## src/rtl/axil_master_bridge_if.sv

```systemverilog
`default_nettype none
// +----------------------------------------------------------------------------+
// | axil_master_bridge_if                                                       |
// | Core transaction handshake plus AXI4-Lite master bus for the bridge.        |
// | READ_ERR/WRITE_ERR exist only when AXIL_RESP_ERR_EN is defined.             |
// | Revision: 1.0                                                               |
// +----------------------------------------------------------------------------+
interface axil_master_bridge_if #(
   parameter int ADDR_WIDTH = 32,
   parameter int DATA_WIDTH = 32
);
   localparam int STRB_WIDTH = DATA_WIDTH / 8;

   logic                  START_READ;
   logic                  START_WRITE;
   logic [ADDR_WIDTH-1:0] TRANSACTION_RADDR;
   logic [ADDR_WIDTH-1:0] TRANSACTION_WRADDR;
   logic [DATA_WIDTH-1:0] TRANSACTION_WRDATA;
   logic [STRB_WIDTH-1:0] TRANSACTION_WSTRB;
   logic [DATA_WIDTH-1:0] TRANSACTION_RDATA;
   logic                  DONE_READ;
   logic                  DONE_WRITE;
   logic                  BUSY_READ;
   logic                  BUSY_WRITE;
`ifdef AXIL_RESP_ERR_EN
   logic                  READ_ERR;
   logic                  WRITE_ERR;
`endif

   logic [ADDR_WIDTH-1:0] M_AXI_AWADDR;
   logic [2:0]            M_AXI_AWPROT;
   logic                  M_AXI_AWVALID;
   logic                  M_AXI_AWREADY;
   logic [DATA_WIDTH-1:0] M_AXI_WDATA;
   logic [STRB_WIDTH-1:0] M_AXI_WSTRB;
   logic                  M_AXI_WVALID;
   logic                  M_AXI_WREADY;
   logic [1:0]            M_AXI_BRESP;
   logic                  M_AXI_BVALID;
   logic                  M_AXI_BREADY;
   logic [ADDR_WIDTH-1:0] M_AXI_ARADDR;
   logic [2:0]            M_AXI_ARPROT;
   logic                  M_AXI_ARVALID;
   logic                  M_AXI_ARREADY;
   logic [DATA_WIDTH-1:0] M_AXI_RDATA;
   logic [1:0]            M_AXI_RRESP;
   logic                  M_AXI_RVALID;
   logic                  M_AXI_RREADY;

   // Bridge view: responder to the core, master on the AXI4-Lite bus.
   modport master (
      input  START_READ, START_WRITE, TRANSACTION_RADDR, TRANSACTION_WRADDR,
             TRANSACTION_WRDATA, TRANSACTION_WSTRB,
      output TRANSACTION_RDATA, DONE_READ, DONE_WRITE, BUSY_READ, BUSY_WRITE,
`ifdef AXIL_RESP_ERR_EN
      output READ_ERR, WRITE_ERR,
`endif
      output M_AXI_AWADDR, M_AXI_AWPROT, M_AXI_AWVALID,
      input  M_AXI_AWREADY,
      output M_AXI_WDATA, M_AXI_WSTRB, M_AXI_WVALID,
      input  M_AXI_WREADY,
      input  M_AXI_BRESP, M_AXI_BVALID,
      output M_AXI_BREADY,
      output M_AXI_ARADDR, M_AXI_ARPROT, M_AXI_ARVALID,
      input  M_AXI_ARREADY,
      input  M_AXI_RDATA, M_AXI_RRESP, M_AXI_RVALID,
      output M_AXI_RREADY
   );

   // Environment view: the core plus the interconnect.
   modport slave (
      output START_READ, START_WRITE, TRANSACTION_RADDR, TRANSACTION_WRADDR,
             TRANSACTION_WRDATA, TRANSACTION_WSTRB,
      input  TRANSACTION_RDATA, DONE_READ, DONE_WRITE, BUSY_READ, BUSY_WRITE,
`ifdef AXIL_RESP_ERR_EN
      input  READ_ERR, WRITE_ERR,
`endif
      input  M_AXI_AWADDR, M_AXI_AWPROT, M_AXI_AWVALID,
      output M_AXI_AWREADY,
      input  M_AXI_WDATA, M_AXI_WSTRB, M_AXI_WVALID,
      output M_AXI_WREADY,
      output M_AXI_BRESP, M_AXI_BVALID,
      input  M_AXI_BREADY,
      input  M_AXI_ARADDR, M_AXI_ARPROT, M_AXI_ARVALID,
      output M_AXI_ARREADY,
      output M_AXI_RDATA, M_AXI_RRESP, M_AXI_RVALID,
      input  M_AXI_RREADY
   );
endinterface
`default_nettype wire

```

## src/rtl/axil_master_bridge.sv

```systemverilog
`default_nettype none
// +----------------------------------------------------------------------------+
// | axil_master_bridge                                                          |
// | Turns single-beat core START/DONE requests into AXI4-Lite master accesses.  |
// | Optional: AXIL_RESP_ERR_EN adds READ_ERR/WRITE_ERR from RESP[1].            |
// | Revision: 1.0                                                               |
// +----------------------------------------------------------------------------+
module axil_master_bridge #(
   parameter int ADDR_WIDTH = 32,
   parameter int DATA_WIDTH = 32
) (
   input  wire logic            CLK,
   input  wire logic            RST,
   axil_master_bridge_if.master bus
);
   localparam int STRB_WIDTH = DATA_WIDTH / 8;

   typedef enum logic [1:0] {W_IDLE = 2'd0, W_ADDR_DATA = 2'd1, W_RESP = 2'd2} wr_state_t;
   typedef enum logic [1:0] {R_IDLE = 2'd0, R_ADDR = 2'd1, R_DATA = 2'd2} rd_state_t;

   wr_state_t             wr_state_q, wr_state_d;
   logic                  awvalid_q, awvalid_d;
   logic                  wvalid_q, wvalid_d;
   logic                  bready_q, bready_d;
   logic [ADDR_WIDTH-1:0] awaddr_q, awaddr_d;
   logic [DATA_WIDTH-1:0] wdata_q, wdata_d;
   logic [STRB_WIDTH-1:0] wstrb_q, wstrb_d;
   logic                  done_write_q, done_write_d;

   rd_state_t             rd_state_q, rd_state_d;
   logic                  arvalid_q, arvalid_d;
   logic                  rready_q, rready_d;
   logic [ADDR_WIDTH-1:0] araddr_q, araddr_d;
   logic [DATA_WIDTH-1:0] rdata_q, rdata_d;
   logic                  done_read_q, done_read_d;

   logic                  aw_done;
   logic                  w_done;
   logic                  unused_resp;

`ifdef AXIL_RESP_ERR_EN
   logic                  write_err_q, write_err_d;
   logic                  read_err_q, read_err_d;
`endif

   // A channel counts as done once its VALID has already dropped or handshakes now.
   assign aw_done = !awvalid_q || bus.M_AXI_AWREADY;
   assign w_done  = !wvalid_q || bus.M_AXI_WREADY;

   always_comb begin
      wr_state_d   = wr_state_q;
      awvalid_d    = awvalid_q;
      wvalid_d     = wvalid_q;
      bready_d     = bready_q;
      awaddr_d     = awaddr_q;
      wdata_d      = wdata_q;
      wstrb_d      = wstrb_q;
      done_write_d = 1'b0;
`ifdef AXIL_RESP_ERR_EN
      write_err_d  = write_err_q;
`endif
      case (wr_state_q)
         W_IDLE: begin
            if (bus.START_WRITE) begin
               awaddr_d   = bus.TRANSACTION_WRADDR;
               wdata_d    = bus.TRANSACTION_WRDATA;
               wstrb_d    = bus.TRANSACTION_WSTRB;
               awvalid_d  = 1'b1;
               wvalid_d   = 1'b1;
               wr_state_d = W_ADDR_DATA;
            end
         end
         W_ADDR_DATA: begin
            if (awvalid_q && bus.M_AXI_AWREADY) awvalid_d = 1'b0;
            if (wvalid_q && bus.M_AXI_WREADY)   wvalid_d  = 1'b0;
            if (aw_done && w_done) begin
               bready_d   = 1'b1;
               wr_state_d = W_RESP;
            end
         end
         W_RESP: begin
            if (bus.M_AXI_BVALID) begin
               bready_d     = 1'b0;
               done_write_d = 1'b1;
               wr_state_d   = W_IDLE;
`ifdef AXIL_RESP_ERR_EN
               write_err_d  = bus.M_AXI_BRESP[1];
`endif
            end
         end
         default: begin
            awvalid_d  = 1'b0;
            wvalid_d   = 1'b0;
            bready_d   = 1'b0;
            wr_state_d = W_IDLE;
         end
      endcase
   end

   always_comb begin
      rd_state_d  = rd_state_q;
      arvalid_d   = arvalid_q;
      rready_d    = rready_q;
      araddr_d    = araddr_q;
      rdata_d     = rdata_q;
      done_read_d = 1'b0;
`ifdef AXIL_RESP_ERR_EN
      read_err_d  = read_err_q;
`endif
      case (rd_state_q)
         R_IDLE: begin
            if (bus.START_READ) begin
               araddr_d   = bus.TRANSACTION_RADDR;
               arvalid_d  = 1'b1;
               rd_state_d = R_ADDR;
            end
         end
         R_ADDR: begin
            if (bus.M_AXI_ARREADY) begin
               arvalid_d  = 1'b0;
               rready_d   = 1'b1;
               rd_state_d = R_DATA;
            end
         end
         R_DATA: begin
            if (bus.M_AXI_RVALID) begin
               rready_d    = 1'b0;
               rdata_d     = bus.M_AXI_RDATA;
               done_read_d = 1'b1;
               rd_state_d  = R_IDLE;
`ifdef AXIL_RESP_ERR_EN
               read_err_d  = bus.M_AXI_RRESP[1];
`endif
            end
         end
         default: begin
            arvalid_d  = 1'b0;
            rready_d   = 1'b0;
            rd_state_d = R_IDLE;
         end
      endcase
   end

   always_ff @(posedge CLK or posedge RST) begin
      if (RST) begin
         wr_state_q   <= W_IDLE;
         awvalid_q    <= 1'b0;
         wvalid_q     <= 1'b0;
         bready_q     <= 1'b0;
         awaddr_q     <= '0;
         wdata_q      <= '0;
         wstrb_q      <= '0;
         done_write_q <= 1'b0;
         rd_state_q   <= R_IDLE;
         arvalid_q    <= 1'b0;
         rready_q     <= 1'b0;
         araddr_q     <= '0;
         rdata_q      <= '0;
         done_read_q  <= 1'b0;
`ifdef AXIL_RESP_ERR_EN
         write_err_q  <= 1'b0;
         read_err_q   <= 1'b0;
`endif
      end else begin
         wr_state_q   <= wr_state_d;
         awvalid_q    <= awvalid_d;
         wvalid_q     <= wvalid_d;
         bready_q     <= bready_d;
         awaddr_q     <= awaddr_d;
         wdata_q      <= wdata_d;
         wstrb_q      <= wstrb_d;
         done_write_q <= done_write_d;
         rd_state_q   <= rd_state_d;
         arvalid_q    <= arvalid_d;
         rready_q     <= rready_d;
         araddr_q     <= araddr_d;
         rdata_q      <= rdata_d;
         done_read_q  <= done_read_d;
`ifdef AXIL_RESP_ERR_EN
         write_err_q  <= write_err_d;
         read_err_q   <= read_err_d;
`endif
      end
   end

   assign bus.M_AXI_AWADDR      = awaddr_q;
   assign bus.M_AXI_AWPROT      = 3'b000;
   assign bus.M_AXI_AWVALID     = awvalid_q;
   assign bus.M_AXI_WDATA       = wdata_q;
   assign bus.M_AXI_WSTRB       = wstrb_q;
   assign bus.M_AXI_WVALID      = wvalid_q;
   assign bus.M_AXI_BREADY      = bready_q;
   assign bus.M_AXI_ARADDR      = araddr_q;
   assign bus.M_AXI_ARPROT      = 3'b000;
   assign bus.M_AXI_ARVALID     = arvalid_q;
   assign bus.M_AXI_RREADY      = rready_q;
   assign bus.TRANSACTION_RDATA = rdata_q;
   assign bus.DONE_WRITE        = done_write_q;
   assign bus.DONE_READ         = done_read_q;
   // BUSY follows the state register so it falls in the same cycle DONE rises.
   assign bus.BUSY_WRITE        = (wr_state_q != W_IDLE);
   assign bus.BUSY_READ         = (rd_state_q != R_IDLE);

`ifdef AXIL_RESP_ERR_EN
   assign bus.WRITE_ERR = write_err_q;
   assign bus.READ_ERR  = read_err_q;
   assign unused_resp   = bus.M_AXI_BRESP[0] ^ bus.M_AXI_RRESP[0];
`else
   assign unused_resp   = ^{bus.M_AXI_BRESP, bus.M_AXI_RRESP};
`endif
endmodule
`default_nettype wire

```

## src/flat_wrapper.sv

```systemverilog
// flat-port wrapper written by rule: the top's interface ports become plain ports
module axil_master_bridge_flat 
#(
   parameter int ADDR_WIDTH = 32,
   parameter int DATA_WIDTH = 32
)
  (CLK, RST, bus_START_READ, bus_START_WRITE, bus_TRANSACTION_RADDR, bus_TRANSACTION_WRADDR, bus_TRANSACTION_WRDATA, bus_TRANSACTION_WSTRB, bus_TRANSACTION_RDATA, bus_DONE_READ, bus_DONE_WRITE, bus_BUSY_READ, bus_BUSY_WRITE, bus_M_AXI_AWADDR, bus_M_AXI_AWPROT, bus_M_AXI_AWVALID, bus_M_AXI_AWREADY, bus_M_AXI_WDATA, bus_M_AXI_WSTRB, bus_M_AXI_WVALID, bus_M_AXI_WREADY, bus_M_AXI_BRESP, bus_M_AXI_BVALID, bus_M_AXI_BREADY, bus_M_AXI_ARADDR, bus_M_AXI_ARPROT, bus_M_AXI_ARVALID, bus_M_AXI_ARREADY, bus_M_AXI_RDATA, bus_M_AXI_RRESP, bus_M_AXI_RVALID, bus_M_AXI_RREADY);
  axil_master_bridge_if #(.ADDR_WIDTH(ADDR_WIDTH), .DATA_WIDTH(DATA_WIDTH)) bus_i ();
  input  wire logic CLK;
  input  wire logic RST;
  input wire logic [$bits(bus_i.START_READ)-1:0] bus_START_READ;
  input wire logic [$bits(bus_i.START_WRITE)-1:0] bus_START_WRITE;
  input wire logic [$bits(bus_i.TRANSACTION_RADDR)-1:0] bus_TRANSACTION_RADDR;
  input wire logic [$bits(bus_i.TRANSACTION_WRADDR)-1:0] bus_TRANSACTION_WRADDR;
  input wire logic [$bits(bus_i.TRANSACTION_WRDATA)-1:0] bus_TRANSACTION_WRDATA;
  input wire logic [$bits(bus_i.TRANSACTION_WSTRB)-1:0] bus_TRANSACTION_WSTRB;
  output wire logic [$bits(bus_i.TRANSACTION_RDATA)-1:0] bus_TRANSACTION_RDATA;
  output wire logic [$bits(bus_i.DONE_READ)-1:0] bus_DONE_READ;
  output wire logic [$bits(bus_i.DONE_WRITE)-1:0] bus_DONE_WRITE;
  output wire logic [$bits(bus_i.BUSY_READ)-1:0] bus_BUSY_READ;
  output wire logic [$bits(bus_i.BUSY_WRITE)-1:0] bus_BUSY_WRITE;
  output wire logic [$bits(bus_i.M_AXI_AWADDR)-1:0] bus_M_AXI_AWADDR;
  output wire logic [$bits(bus_i.M_AXI_AWPROT)-1:0] bus_M_AXI_AWPROT;
  output wire logic [$bits(bus_i.M_AXI_AWVALID)-1:0] bus_M_AXI_AWVALID;
  input wire logic [$bits(bus_i.M_AXI_AWREADY)-1:0] bus_M_AXI_AWREADY;
  output wire logic [$bits(bus_i.M_AXI_WDATA)-1:0] bus_M_AXI_WDATA;
  output wire logic [$bits(bus_i.M_AXI_WSTRB)-1:0] bus_M_AXI_WSTRB;
  output wire logic [$bits(bus_i.M_AXI_WVALID)-1:0] bus_M_AXI_WVALID;
  input wire logic [$bits(bus_i.M_AXI_WREADY)-1:0] bus_M_AXI_WREADY;
  input wire logic [$bits(bus_i.M_AXI_BRESP)-1:0] bus_M_AXI_BRESP;
  input wire logic [$bits(bus_i.M_AXI_BVALID)-1:0] bus_M_AXI_BVALID;
  output wire logic [$bits(bus_i.M_AXI_BREADY)-1:0] bus_M_AXI_BREADY;
  output wire logic [$bits(bus_i.M_AXI_ARADDR)-1:0] bus_M_AXI_ARADDR;
  output wire logic [$bits(bus_i.M_AXI_ARPROT)-1:0] bus_M_AXI_ARPROT;
  output wire logic [$bits(bus_i.M_AXI_ARVALID)-1:0] bus_M_AXI_ARVALID;
  input wire logic [$bits(bus_i.M_AXI_ARREADY)-1:0] bus_M_AXI_ARREADY;
  input wire logic [$bits(bus_i.M_AXI_RDATA)-1:0] bus_M_AXI_RDATA;
  input wire logic [$bits(bus_i.M_AXI_RRESP)-1:0] bus_M_AXI_RRESP;
  input wire logic [$bits(bus_i.M_AXI_RVALID)-1:0] bus_M_AXI_RVALID;
  output wire logic [$bits(bus_i.M_AXI_RREADY)-1:0] bus_M_AXI_RREADY;
  assign bus_i.START_READ = bus_START_READ;
  assign bus_i.START_WRITE = bus_START_WRITE;
  assign bus_i.TRANSACTION_RADDR = bus_TRANSACTION_RADDR;
  assign bus_i.TRANSACTION_WRADDR = bus_TRANSACTION_WRADDR;
  assign bus_i.TRANSACTION_WRDATA = bus_TRANSACTION_WRDATA;
  assign bus_i.TRANSACTION_WSTRB = bus_TRANSACTION_WSTRB;
  assign bus_TRANSACTION_RDATA = bus_i.TRANSACTION_RDATA;
  assign bus_DONE_READ = bus_i.DONE_READ;
  assign bus_DONE_WRITE = bus_i.DONE_WRITE;
  assign bus_BUSY_READ = bus_i.BUSY_READ;
  assign bus_BUSY_WRITE = bus_i.BUSY_WRITE;
  assign bus_M_AXI_AWADDR = bus_i.M_AXI_AWADDR;
  assign bus_M_AXI_AWPROT = bus_i.M_AXI_AWPROT;
  assign bus_M_AXI_AWVALID = bus_i.M_AXI_AWVALID;
  assign bus_i.M_AXI_AWREADY = bus_M_AXI_AWREADY;
  assign bus_M_AXI_WDATA = bus_i.M_AXI_WDATA;
  assign bus_M_AXI_WSTRB = bus_i.M_AXI_WSTRB;
  assign bus_M_AXI_WVALID = bus_i.M_AXI_WVALID;
  assign bus_i.M_AXI_WREADY = bus_M_AXI_WREADY;
  assign bus_i.M_AXI_BRESP = bus_M_AXI_BRESP;
  assign bus_i.M_AXI_BVALID = bus_M_AXI_BVALID;
  assign bus_M_AXI_BREADY = bus_i.M_AXI_BREADY;
  assign bus_M_AXI_ARADDR = bus_i.M_AXI_ARADDR;
  assign bus_M_AXI_ARPROT = bus_i.M_AXI_ARPROT;
  assign bus_M_AXI_ARVALID = bus_i.M_AXI_ARVALID;
  assign bus_i.M_AXI_ARREADY = bus_M_AXI_ARREADY;
  assign bus_i.M_AXI_RDATA = bus_M_AXI_RDATA;
  assign bus_i.M_AXI_RRESP = bus_M_AXI_RRESP;
  assign bus_i.M_AXI_RVALID = bus_M_AXI_RVALID;
  assign bus_M_AXI_RREADY = bus_i.M_AXI_RREADY;
  axil_master_bridge #(.ADDR_WIDTH(ADDR_WIDTH), .DATA_WIDTH(DATA_WIDTH)) u_core (.CLK(CLK), .RST(RST), .bus(bus_i));
endmodule
```

## config.mk

```make
export PLATFORM = ihp-sg13g2
export DESIGN_NAME = axil_master_bridge_flat
export DESIGN_NICKNAME = d
export VERILOG_FILES = /design/src/rtl/axil_master_bridge_if.sv /design/src/rtl/axil_master_bridge.sv /design/src/flat_wrapper.sv
export SDC_FILE = /design/constraint.sdc
export NUM_CORES = 1
export LEC_CHECK = 0
export ABC_CLOCK_PERIOD_IN_PS = 2600
export BUFFER_PORTS_ARGS = -buffer_cell sg13g2_buf_2
export CAP_MARGIN = 25
export CORE_UTILIZATION = 43
export CTS_CLUSTER_DIAMETER = 120
export CTS_CLUSTER_SIZE = 4
export DETAILED_ROUTE_END_ITERATION = 10
export PLACE_DENSITY_LB_ADDON = 0.1
export SYNTH_ARGS = -nofsm -noshare
export SYNTH_HDL_FRONTEND = slang
export SYNTH_SLANG_ARGS = --single-unit
```

## constraint.sdc

```tcl
create_clock -name CLK -period 2.6 [get_ports CLK]
set_input_delay 0 -clock CLK [delete_from_list [all_inputs] [get_ports CLK]]
set_output_delay 0 -clock CLK [all_outputs]
set_load 0.05 [all_outputs]
```

==> out/qor.yml, run 1 <==
status:
  status: "complete, but fails checks"
  violations: "max-fanout violations"
floorplanning:
  io_pins: 292
  rows: 40
  die_w_um: 188
  taps: 0
  start_util_pct: 43.7
  die-area_mm2: 0.0354
  die_h_um: 188
  core_mm2: 0.0231
hold_path:
  hp-class: "input port to async pin"
final_layout:
  final_util_pct: 72.2
  num_antenna_cells: 0
  nFillCells: 869
  area_growth_syn_to_layout_pct: 65.1
  nNetsFinal: 992
  final_cell_count_no_fill: 860
  final_common_cell: "buf_2"
  mostFrequentLayoutCells: "281 x buf_2, 146 x dlygate4sd3_1, 143 x dfrbpq_1, 130 x mux2_1, 47 x buf_1"
  layout-drive-gt1-share_pct: 39.2
  final_cell_area_mm2: 0.0167
detailed_routing:
  wl_per_cell_um: 30.8
  drt-total-wl_mm: 26.5
  vias: 4409
  first_iter_violations: 166
  vias_per_cell: 5.13
  dr.pass1.iters: 4
  drcViolationCount: 0
  ant_nets: 0
logic_synthesis:
  seq_area_frac_synth_pct: 69.4
  ys_seq_elements: 143
  synth_top_area_share_pct: 69.4
  synth.distinct_cells: 22
  synth_area_leaders: "dfrbpq_1 69%, mux2_1 23%, buf_8 1.4%, o21ai_1 1.1%, buf_2 0.54%"
  syn_inst: 339
  avgSynthCellArea_um2: 29.8
  netlist_area_mm2: 0.0101
  synth_top_cell_by_area: "dfrbpq_1"
  yosys_warnings: 1
clock_network:
  clkLatencyLatePin_ns: 0.36
  cts_tree: "done"
  cts_sinks: 143
  numCtsBuffers: 49
  cts-root-buf: "buf_8"
  htreeDepth: 5
  cts_buffer_depth: 3
  cts.clk_slew.worst_paths_ns: 0.03
power:
  ir_drop_mv: 7.27
  p_leak_nw: 599
  p_seq_share_pct: 41.9
  p_int_mw: 7.86
  pwr-share-comb_pct: 35.5
  switching_power_mw: 3.76
  p_per_area_mw_per_mm2: 697
  pwr-share-clk_pct: 22.6
  switching_share_pct: 32.4
placement:
  place_area_mm2: 0.0127
  place.port_buffers: 281
  dp.cells: 650
  routabilityCongestion: 0.625
  place_hpwl_mm: 19.0
global_routing:
  grtUsageTotal_pct: 9.90
  first_global_vias: 4998
  grt_start_max_net_pins: 17
  antenna_found_initial: 0
  grt_pass1_wl_mm: 39.2
  grt_overflow: 0
sta:
  holdWs_ns: 0.0305
  final-setup-viol-count: 0
  clock_skew_ns: 0.00716
  rsz0062_at_grt: "false"
  fin_tns_setup_ns: 0
  fin_crit_sh_pct: 55.1
  fin_crit_ns: 1.43
  drv_slew: 0
  hold_viol: 0
  relSlewSlack_pct: 83.1
  fanout_violations: 1
  worst_pin_slew_ns: 0.424
  timing.fmax_mhz: 698
setup_path:
  start_kind: "flop"
  cp_num_buf_inv: 3
  path_max_fanout: 8
  cpPeakStageDelay_ns: 0.36
  cp_top_family: "buffers and inverters"
  critPathArrivalTime_ns: 1.67
  path_class: "flop to flop"
  required_ns: 2.84
  cp_common_cell: "buf_1"
  crit_path_top_delay_cell: "nand3_1"
  cp-end-kind: "flop"
  worstPathCellList: "inv_2 -> nand3_1 -> buf_1 -> buf_1 -> mux2_1"
job:
  drv_cap: 0
[path summary, 6_finish.rpt]
path | slack (ns) | cells past startpoint | endpoint | from
min in group CLK | 0.19 | 3 | u_core.bus.DONE_WRITE$_DFF_PP0_ | bus_M_AXI_BVALID
max in group asynchronous | 1.91 | 5 | u_core.bus.M_AXI_ARADDR[27]$_DFFE_PP0P_ | RST
hold / removal | 0.03 | 3 | u_core.bus.M_AXI_WDATA[8]$_DFFE_PP0P_ | RST
setup / recovery | 1.17 | 5 | u_core.bus.M_AXI_AWADDR[0]$_DFFE_PP0P_ | u_core.wr_state_q[1]$_DFFE_PP0P_
setup reg to reg | 1.17 | 5 | u_core.bus.M_AXI_AWADDR[0]$_DFFE_PP0P_ | u_core.wr_state_q[1]$_DFFE_PP0P_
hold reg to reg | 0.29 | 2 | u_core.bus.M_AXI_BREADY$_DFFE_PP0P_ | u_core.bus.M_AXI_BREADY$_DFFE_PP0P_
[worst reg2reg max path: stages (launching register included)]
cell and delay [ns]:
dfrbpq_1 0.24, inv_2 0.07, nand3_1 0.36, buf_1 0.25
buf_1 0.21, mux2_1 0.17
[power by group through the flow]
stage | Clock [mW] | Combinational, mW | Sequential [mW]
after floorplan | 0 | 1.10 | 6.55
after global placement | 0 | 3.90 | 4.87
after detailed placement | 0 | 3.93 | 4.88
after CTS | 2.65 | 4.13 | 4.87
after global routing | 2.76 | 4.31 | 4.97
final | 2.63 | 4.13 | 4.87
[registers in the layout, indices dropped and copies added, names as in the netlist]
register / count
u_core.bus.M_AXI_WDATA: 32
u_core.bus.M_AXI_AWADDR: 32
u_core.bus.M_AXI_WVALID: 1
u_core.bus.M_AXI_WSTRB: 4
u_core.bus.TRANSACTION_RDATA: 32
u_core.bus.DONE_WRITE: 1
u_core.bus.M_AXI_AWVALID: 1
u_core.bus.M_AXI_RREADY: 1
u_core.bus.M_AXI_ARADDR: 32
u_core.bus.DONE_READ: 1
u_core.rd_state_q: 2
u_core.bus.M_AXI_ARVALID: 1
u_core.wr_state_q: 2
u_core.bus.M_AXI_BREADY: 1
[through the flow]
step	power, mW	setup WS, ns
final	11.6	1.17
after floorplan	7.65	1.15
after global placement	8.77	1.22
after CTS	11.7	1.13
after detailed placement	8.81	1.17
after global routing	12.0	0.984
[per-layer routing]
metal	global-route usage, %	vias to the layer above	routed length, um
Metal1	-	2324	-
Metal2	24.8	2050	14400
Metal3	15.7	33	11800
Metal4	0.176	2	339
Metal5	0	-	8
[synthesized netlist by cell type, drive strengths merged]
master  instances
nand3           4
or2             1
inv             7
tielo           1
o21ai          12
nand2b          3
nor2            3
nor2b           2
nand2           4
buf            22
nor3            1
a21oi           2
dfrbpq        143
nand3b          1
mux2          132
and3            1
[logic make-up (layout without fill, tap and decap cells)]
family / Yosys count / in the layout / synth area share (%)
AND/OR/NAND/NOR: 20 / 20 / 1.83
buffers and inverters: 29 / 545 / 3.67
AO/OA/AOI/OAI: 14 / 14 / 1.26
other: 1 / 6 / 0.0719
multiplexers: 132 / 132 / 23.8
flip-flops: 143 / 143 / 69.4
[timing repair]
item	in CTS	in global routing
hold endpoints to repair	142	2
setup buffers	0	0
setup endpoints to repair	0	0
hold buffers	144	2
resized for setup	0	0
[area by class of cell]
class | count | area, um2 | share of cell area, %
Inverter | 7 | 43.5 | 0.261
Clock buffer | 49 | 1500 | 9.03
Timing Repair Buffer | 474 | 5270 | 31.7
Multi-Input combinational cell | 166 | 2710 | 16.3
Tie cell | 6 | 43.5 | 0.261
Sequential cell | 143 | 7010 | 42.0
Clock inverter | 15 | 81.6 | 0.490
No activity file was read; power rests on OpenSTA's default activity.
==> inputs of run 2 (changes only) <==
--- a/config.mk
+++ b/config.mk
@@ -5,10 +5,10 @@
 export SDC_FILE = /design/constraint.sdc
 export NUM_CORES = 1
 export LEC_CHECK = 0
-export ABC_CLOCK_PERIOD_IN_PS = 2600
+export ABC_CLOCK_PERIOD_IN_PS = 1400
 export BUFFER_PORTS_ARGS = -buffer_cell sg13g2_buf_2
 export CAP_MARGIN = 25
-export CORE_UTILIZATION = 43
+export CORE_UTILIZATION = 45
 export CTS_CLUSTER_DIAMETER = 120
 export CTS_CLUSTER_SIZE = 4
 export DETAILED_ROUTE_END_ITERATION = 10
==> constraint.sdc (replaced) <==
create_clock -name CLK -period 1.4 [get_ports CLK]
set_input_delay 0 -clock CLK [delete_from_list [all_inputs] [get_ports CLK]]
set_output_delay 0 -clock CLK [all_outputs]
set_load 0.05 [all_outputs]
==> run 2 against run 1 <==
  * The flow still finishes with violations (max-fanout violations)
  * Hold slack improved by 0.16 ns
  * Sequential share of layout area decreased by 0.12 points
  * Sequential cell count unchanged
  * Clock power up 85%
  * Count of clock-buffer cells in the layout is the same
  * Sequential power increased by 86%
  * Setup slack got worse by 0.96 ns
  * Global-route usage grew 0.79 points
  * Final cell count up 0.58%
  * First-iteration DRC count rose by 33%
  * Total power grew 86%
  * Die area decreased by 3.6%
  * Largest cell class unchanged
==> out/qor.yml, run 2 (same netlist as run 1, synthesis figures left out) <==
detailed_routing:
  dr.pass1.iters: 6
  vias_per_cell: 5.31
  drcViolationCount: 0
  vias: 4597
  first_iter_violations: 220
  drt-total-wl_mm: 27.7
  ant_nets: 0
  wl_per_cell_um: 32.0
clock_network:
  post_cts_resized: 0
  cts-root-buf: "buf_8"
  clkLatencyLatePin_ns: 0.36
  numCtsBuffers: 49
  cts_sinks: 143
  htreeDepth: 5
  cts.clk_slew.worst_paths_ns: 0.02
  cts_tree: "done"
  cts_buffer_depth: 3
setup_path:
  cp-end-kind: "flop"
  cp_num_buf_inv: 3
  r2r_cells: 5
  path_max_fanout: 8
  critPathArrivalTime_ns: 1.43
  start_kind: "flop"
  crit_path_top_delay_cell: "buf_1"
  required_ns: 1.64
  r2r_end: "u_core.bus.TRANSACTION_RDATA[17]$_DFFE_PP0P_"
  cp_common_cell: "buf_1"
  r2r-start: "u_core.rd_state_q[0]$_DFFE_PP0P_"
  r2r_setup_slack_ns: 0.21
  path_class: "flop to flop"
  cp_top_family: "buffers and inverters"
  cpPeakStageDelay_ns: 0.22
  worstPathCellList: "buf_1 -> nand3b_1 -> buf_1 -> buf_1 -> mux2_1"
sta:
  fin_crit_sh_pct: 85.1
  drv_slew: 0
  fin_tns_setup_ns: 0
  holdWs_ns: 0.194
  final-setup-viol-count: 0
  timing.fmax_mhz: 839
  fin_crit_ns: 1.19
  hold_viol: 0
  clock_skew_ns: 0.00436
  fanout_violations: 1
  worst_pin_slew_ns: 0.246
  relSlewSlack_pct: 90.2
  rsz0062_at_grt: "false"
hold_path:
  hp-class: "input port to flop"
  holdPathStages: 3
  whs_endpoint: "u_core.bus.DONE_WRITE$_DFF_PP0_"
  min_from: "bus_M_AXI_BVALID"
final_layout:
  layout-drive-gt1-share_pct: 39.9
  final_util_pct: 75.9
  nNetsFinal: 997
  final_common_cell: "buf_2"
  area_growth_syn_to_layout_pct: 65.6
  num_antenna_cells: 0
  mostFrequentLayoutCells: "287 x buf_2, 144 x dlygate4sd3_1, 143 x dfrbpq_1, 130 x mux2_1, 46 x buf_1"
  nFillCells: 781
power:
  ir_drop_mv: 10.2
  p_per_area_mw_per_mm2: 1290
  p_leak_nw: 530
placement:
  place_hpwl_mm: 18.9
  place.port_buffers: 281
  routabilityCongestion: 0.601
floorplanning:
  die_h_um: 185
  taps: 0
  io_pins: 292
  die-area_mm2: 0.0341
  die_w_um: 185
  start_util_pct: 45.9
  rows: 39
  core_mm2: 0.0220
global_routing:
  antenna_found_initial: 0
  grt_pass1_wl_mm: 40.5
  grt_overflow: 0
  first_global_vias: 5172
  grtUsageTotal_pct: 10.7
  grt_start_max_net_pins: 17
status:
  status: "complete, but fails checks"
  violations: "max-fanout violations"
job:
  drv_cap: 0
run 2: changes by cell type in the layout (fill, tap and decap cells not counted), sizes merged:
cell         previous run  this run
buf                   377       384
dlygate4sd3           146       144
run 2: how the worst max path moves through the flow:
stage,from,cells after the start,to,slack [ns]
after CTS,u_core.wr_state_q[1]$_DFFE_PP0P_,5,u_core.bus.M_AXI_WSTRB[2]$_DFFE_PP0P_,0.07
after floorplan,u_core.rd_state_q[0]$_DFFE_PP0P_,4,u_core.bus.M_AXI_ARADDR[0]$_DFFE_PP0P_,0.46
final,u_core.rd_state_q[0]$_DFFE_PP0P_,5,u_core.bus.TRANSACTION_RDATA[17]$_DFFE_PP0P_,0.21
after global placement,u_core.wr_state_q[1]$_DFFE_PP0P_,5,u_core.bus.M_AXI_AWADDR[5]$_DFFE_PP0P_,0.16
after detailed placement,u_core.wr_state_q[1]$_DFFE_PP0P_,5,u_core.bus.M_AXI_WSTRB[2]$_DFFE_PP0P_,0.09
after global routing,u_core.rd_state_q[0]$_DFFE_PP0P_,5,u_core.bus.TRANSACTION_RDATA[17]$_DFFE_PP0P_,0.11
run 2: area by class of cell:
class,count,area (um2),area share [%]
sequential,143,7010,41.9
timing repair buffer,479,5320,31.8
multi-input combinational,166,2710,16.2
clock buffer,49,1500,9.00
clock inverter,15,81.6,0.489
inverter,7,47.2,0.282
tie,6,43.5,0.261
run 2: where the power goes:
group          total [mW]  internal, mW  switching [mW]
combinational        7.67          2.85            4.82
sequential           9.08          8.32           0.762
clock                4.87          3.41            1.45
run 2: repair_timing:
action	CTS	global route
endpoints found under the hold margin	148	0
hold buffers	144	0
setup buffers	0	3
endpoints found under the setup margin	0	7
run 2: metal layers:
layer   global-route usage [%]  routed length, um
Metal5                       0                  0
Metal4                   0.184                407
Metal3                    16.3              11900
Metal2                    27.5              15400
run 2: per-stage QoR:
stage	cells	area [um2]	power [mW]	setup WS, ns
3_3_place_gp	654	12700	16.3	0.155
6_report	865	16700	21.6	0.209
2_1_floorplan	344	10100	14.2	0.464
5_1_grt	865	16700	22.4	0.110
3_5_place_dp	654	12700	16.4	0.0882
4_1_cts	862	16700	21.6	0.0663
run 2: worst reg2reg max path: cells and delay by family, from the launching register on:
family	cells	stage delay, ns
flip-flops	1	0.20
multiplexers	1	0.20
AND/OR/NAND/NOR	1	0.12
buffers and inverters	3	0.55
==> inputs of run 3 (changes only) <==
--- a/config.mk
+++ b/config.mk
@@ -5,6 +5,7 @@
 export SDC_FILE = /design/constraint.sdc
 export NUM_CORES = 1
 export LEC_CHECK = 0
+export ABC_AREA = 1
 export ABC_CLOCK_PERIOD_IN_PS = 1400
 export BUFFER_PORTS_ARGS = -buffer_cell sg13g2_buf_2
 export CAP_MARGIN = 25
==> constraint.sdc (replaced) <==
create_clock -name CLK -period 1.4 [get_ports CLK]
set_input_delay 0.07 -clock CLK [delete_from_list [all_inputs] [get_ports CLK]]
set_output_delay 0.07 -clock CLK [all_outputs]
set_load 0.05 [all_outputs]
==> run 3 against run 2 <==
  * The run still ends with max-fanout violations unresolved
  * Core utilization fell by 1.3 points
  * Final cell count rose by 0.35%
  * Clock power barely moved
  * Setup slack improved by 0.019 ns
  * First-iteration DRC count fell by 10%
  * Via count fell by 2.6%
  * Largest cell class unchanged
==> out/qor.yml, run 3 <==
detailed_routing:
  vias: 4476
  vias_per_cell: 5.16
  drcViolationCount: 0
  ant_nets: 0
  first_iter_violations: 198
  dr.pass1.iters: 4
  wl_per_cell_um: 31.2
  drt-total-wl_mm: 27.1
global_routing:
  grt_pass1_wl_mm: 38.9
  grtUsageTotal_pct: 10.1
  antenna_found_initial: 0
  first_global_vias: 5041
  grt_overflow: 0
  grt_start_max_net_pins: 17
clock_network:
  cts_sinks: 143
  numCtsBuffers: 49
  hold_buffers: 138
  htreeDepth: 5
  post_cts_resized: 0
  cts_setup_buffers: 0
  cts-root-buf: "buf_8"
  cts_buffer_depth: 3
  clkLatencyLatePin_ns: 0.37
  cts_tree: "done"
  cts.clk_slew.worst_paths_ns: 0.03
sta:
  worst_pin_slew_ns: 0.244
  fin_crit_sh_pct: 83.7
  relSlewSlack_pct: 90.3
  rsz0062_at_grt: "false"
  final-setup-viol-count: 0
  fin_crit_ns: 1.17
  fin_tns_setup_ns: 0
  clock_skew_ns: 0.00700
  drv_slew: 0
  fanout_violations: 1
  timing.fmax_mhz: 853
  hold_viol: 0
floorplanning:
  core_mm2: 0.0223
  die_w_um: 187
  start_util_pct: 46.5
  io_pins: 292
  taps: 0
  rows: 39
  die_h_um: 187
  die-area_mm2: 0.0349
final_layout:
  layout-drive-gt1-share_pct: 39.5
  final_common_cell: "buf_2"
  num_antenna_cells: 0
  mostFrequentLayoutCells: "283 x buf_2, 143 x dfrbpq_1, 138 x dlygate4sd3_1, 129 x mux2_1, 47 x buf_1"
  area_growth_syn_to_layout_pct: 60.6
  nNetsFinal: 1000
  nFillCells: 822
logic_synthesis:
  synth_top_cell_by_area: "dfrbpq_1"
  ys_seq_elements: 143
  synth_area_leaders: "dfrbpq_1 68%, mux2_1 23%, buf_16 3.1%, buf_8 1.6%, nand2_1 1.3%"
  synth.most_common_cell: "dfrbpq_1"
  netlist_area_mm2: 0.0104
  synth-main-ff-cell: "dfrbpq_1"
  ys_top_cells_by_count: "143 x dfrbpq_1, 129 x mux2_1, 18 x nand2_1"
  synth_top_area_share_pct: 67.6
  syn_inst: 350
  synth.distinct_cells: 18
  seq_area_frac_synth_pct: 67.6
  avgSynthCellArea_um2: 29.6
  yosys_warnings: 1
hold_path:
  hp-class: "input port to async pin"
setup_path:
  critPathArrivalTime_ns: 1.42
  path_max_fanout: 8
  required_ns: 1.64
  path_class: "flop to flop"
  r2r_cells: 5
  start_kind: "flop"
  cp-end-kind: "flop"
status:
  status: "complete, but fails checks"
  violations: "max-fanout violations"
placement:
  place_hpwl_mm: 18.8
  place.port_buffers: 281
  routabilityCongestion: 0.589
job:
  drv_cap: 0
power:
  total_power_mw: 21.5
  p_leak_nw: 547
  ir_drop_mv: 18.1
  p_per_area_mw_per_mm2: 1290
-- run 3: cell types whose count changed in the layout (fill, tap and decap cells not counted), sizes merged, moves of 2 or more --
cell / change
o21ai: -8
a21oi: +2
inv: +10
nand2: +15
dlygate4sd3: -6
nand2b: -3
buf: -3
nor2b: -2
-- run 3: logic make-up after synthesis --
logic type | count (synthesis) | synth area share (%)
other | 1 | 0.0701
AOI/OAI and AO/OA | 8 | 0.701
and+or+nand+nor | 28 | 2.14
DFF | 143 | 67.6
muxes | 132 | 23.2
buffers and inverters | 38 | 6.27
-- run 3: where the power goes --
part           total, mW  internal, mW  switching, mW
clock               4.88          3.42           1.47
combinational       7.59          2.78           4.81
sequential          9.06          8.31          0.747
total               21.5          14.5           7.02
-- run 3: final timing paths --
check | start | to | slack [ns]
min in group CLK | bus_START_WRITE | u_core.bus.M_AXI_WVALID$_DFFE_PP0P_ | 0.08
max in group asynchronous | RST | u_core.bus.M_AXI_AWADDR[12]$_DFFE_PP0P_ | 0.94
setup reg to reg | u_core.wr_state_q[1]$_DFFE_PP0P_ | u_core.bus.M_AXI_WDATA[9]$_DFFE_PP0P_ | 0.23
hold reg to reg | u_core.bus.M_AXI_BREADY$_DFFE_PP0P_ | u_core.bus.M_AXI_BREADY$_DFFE_PP0P_ | 0.30
setup / recovery | u_core.wr_state_q[1]$_DFFE_PP0P_ | u_core.bus.M_AXI_WDATA[9]$_DFFE_PP0P_ | 0.23
hold / removal | RST | u_core.bus.M_AXI_BREADY$_DFFE_PP0P_ | 0.08
-- run 3: area by class of cell --
cell class,instances,area [um2],share of cell area [%]
clock inverters,15,81.6,0.491
tie cells,6,43.5,0.262
clock buffers,49,1500,9.04
multi-input cells,168,2690,16.2
flip-flops and latches,143,7010,42.1
inverters,17,114,0.687
repair buffers,470,5190,31.2
-- run 3: critical path, stage by stage (launching register included) --
cell and delay [ns]:
dfrbpq_1 0.25, inv_4 0.05, nand3_1 0.08, buf_1 0.20, buf_1 0.26, mux2_1 0.22
-- run 3: stage by stage --
| stage | util [%] | hold WS, ns | worst slack (ns) | cell area (um2) | instances |
|---|---|---|---|---|---|
| 2_1_floorplan | - | 0.165 | 0.499 | 10400 | 355 |
| 3_3_place_gp | 57.4 | 0.244 | 0.285 | 12800 | 666 |
| 3_5_place_dp | 57.4 | 0.241 | 0.223 | 12800 | 666 |
| 4_1_cts | 74.6 | 0.0552 | 0.222 | 16600 | 868 |
| 5_1_grt | 74.6 | 0.0776 | 0.143 | 16600 | 868 |
| 6_report | 74.6 | 0.0786 | 0.228 | 16600 | 868 |
-- run 3: routing by layer --
layer | vias to the layer above | wire length, um | GRT usage (%)
Metal1 | 2337 | - | -
Metal2 | 2088 | 15100 | 26.5
Metal3 | 49 | 11500 | 15.0
Metal4 | 2 | 429 | 0.309
Metal5 | - | 2 | 0
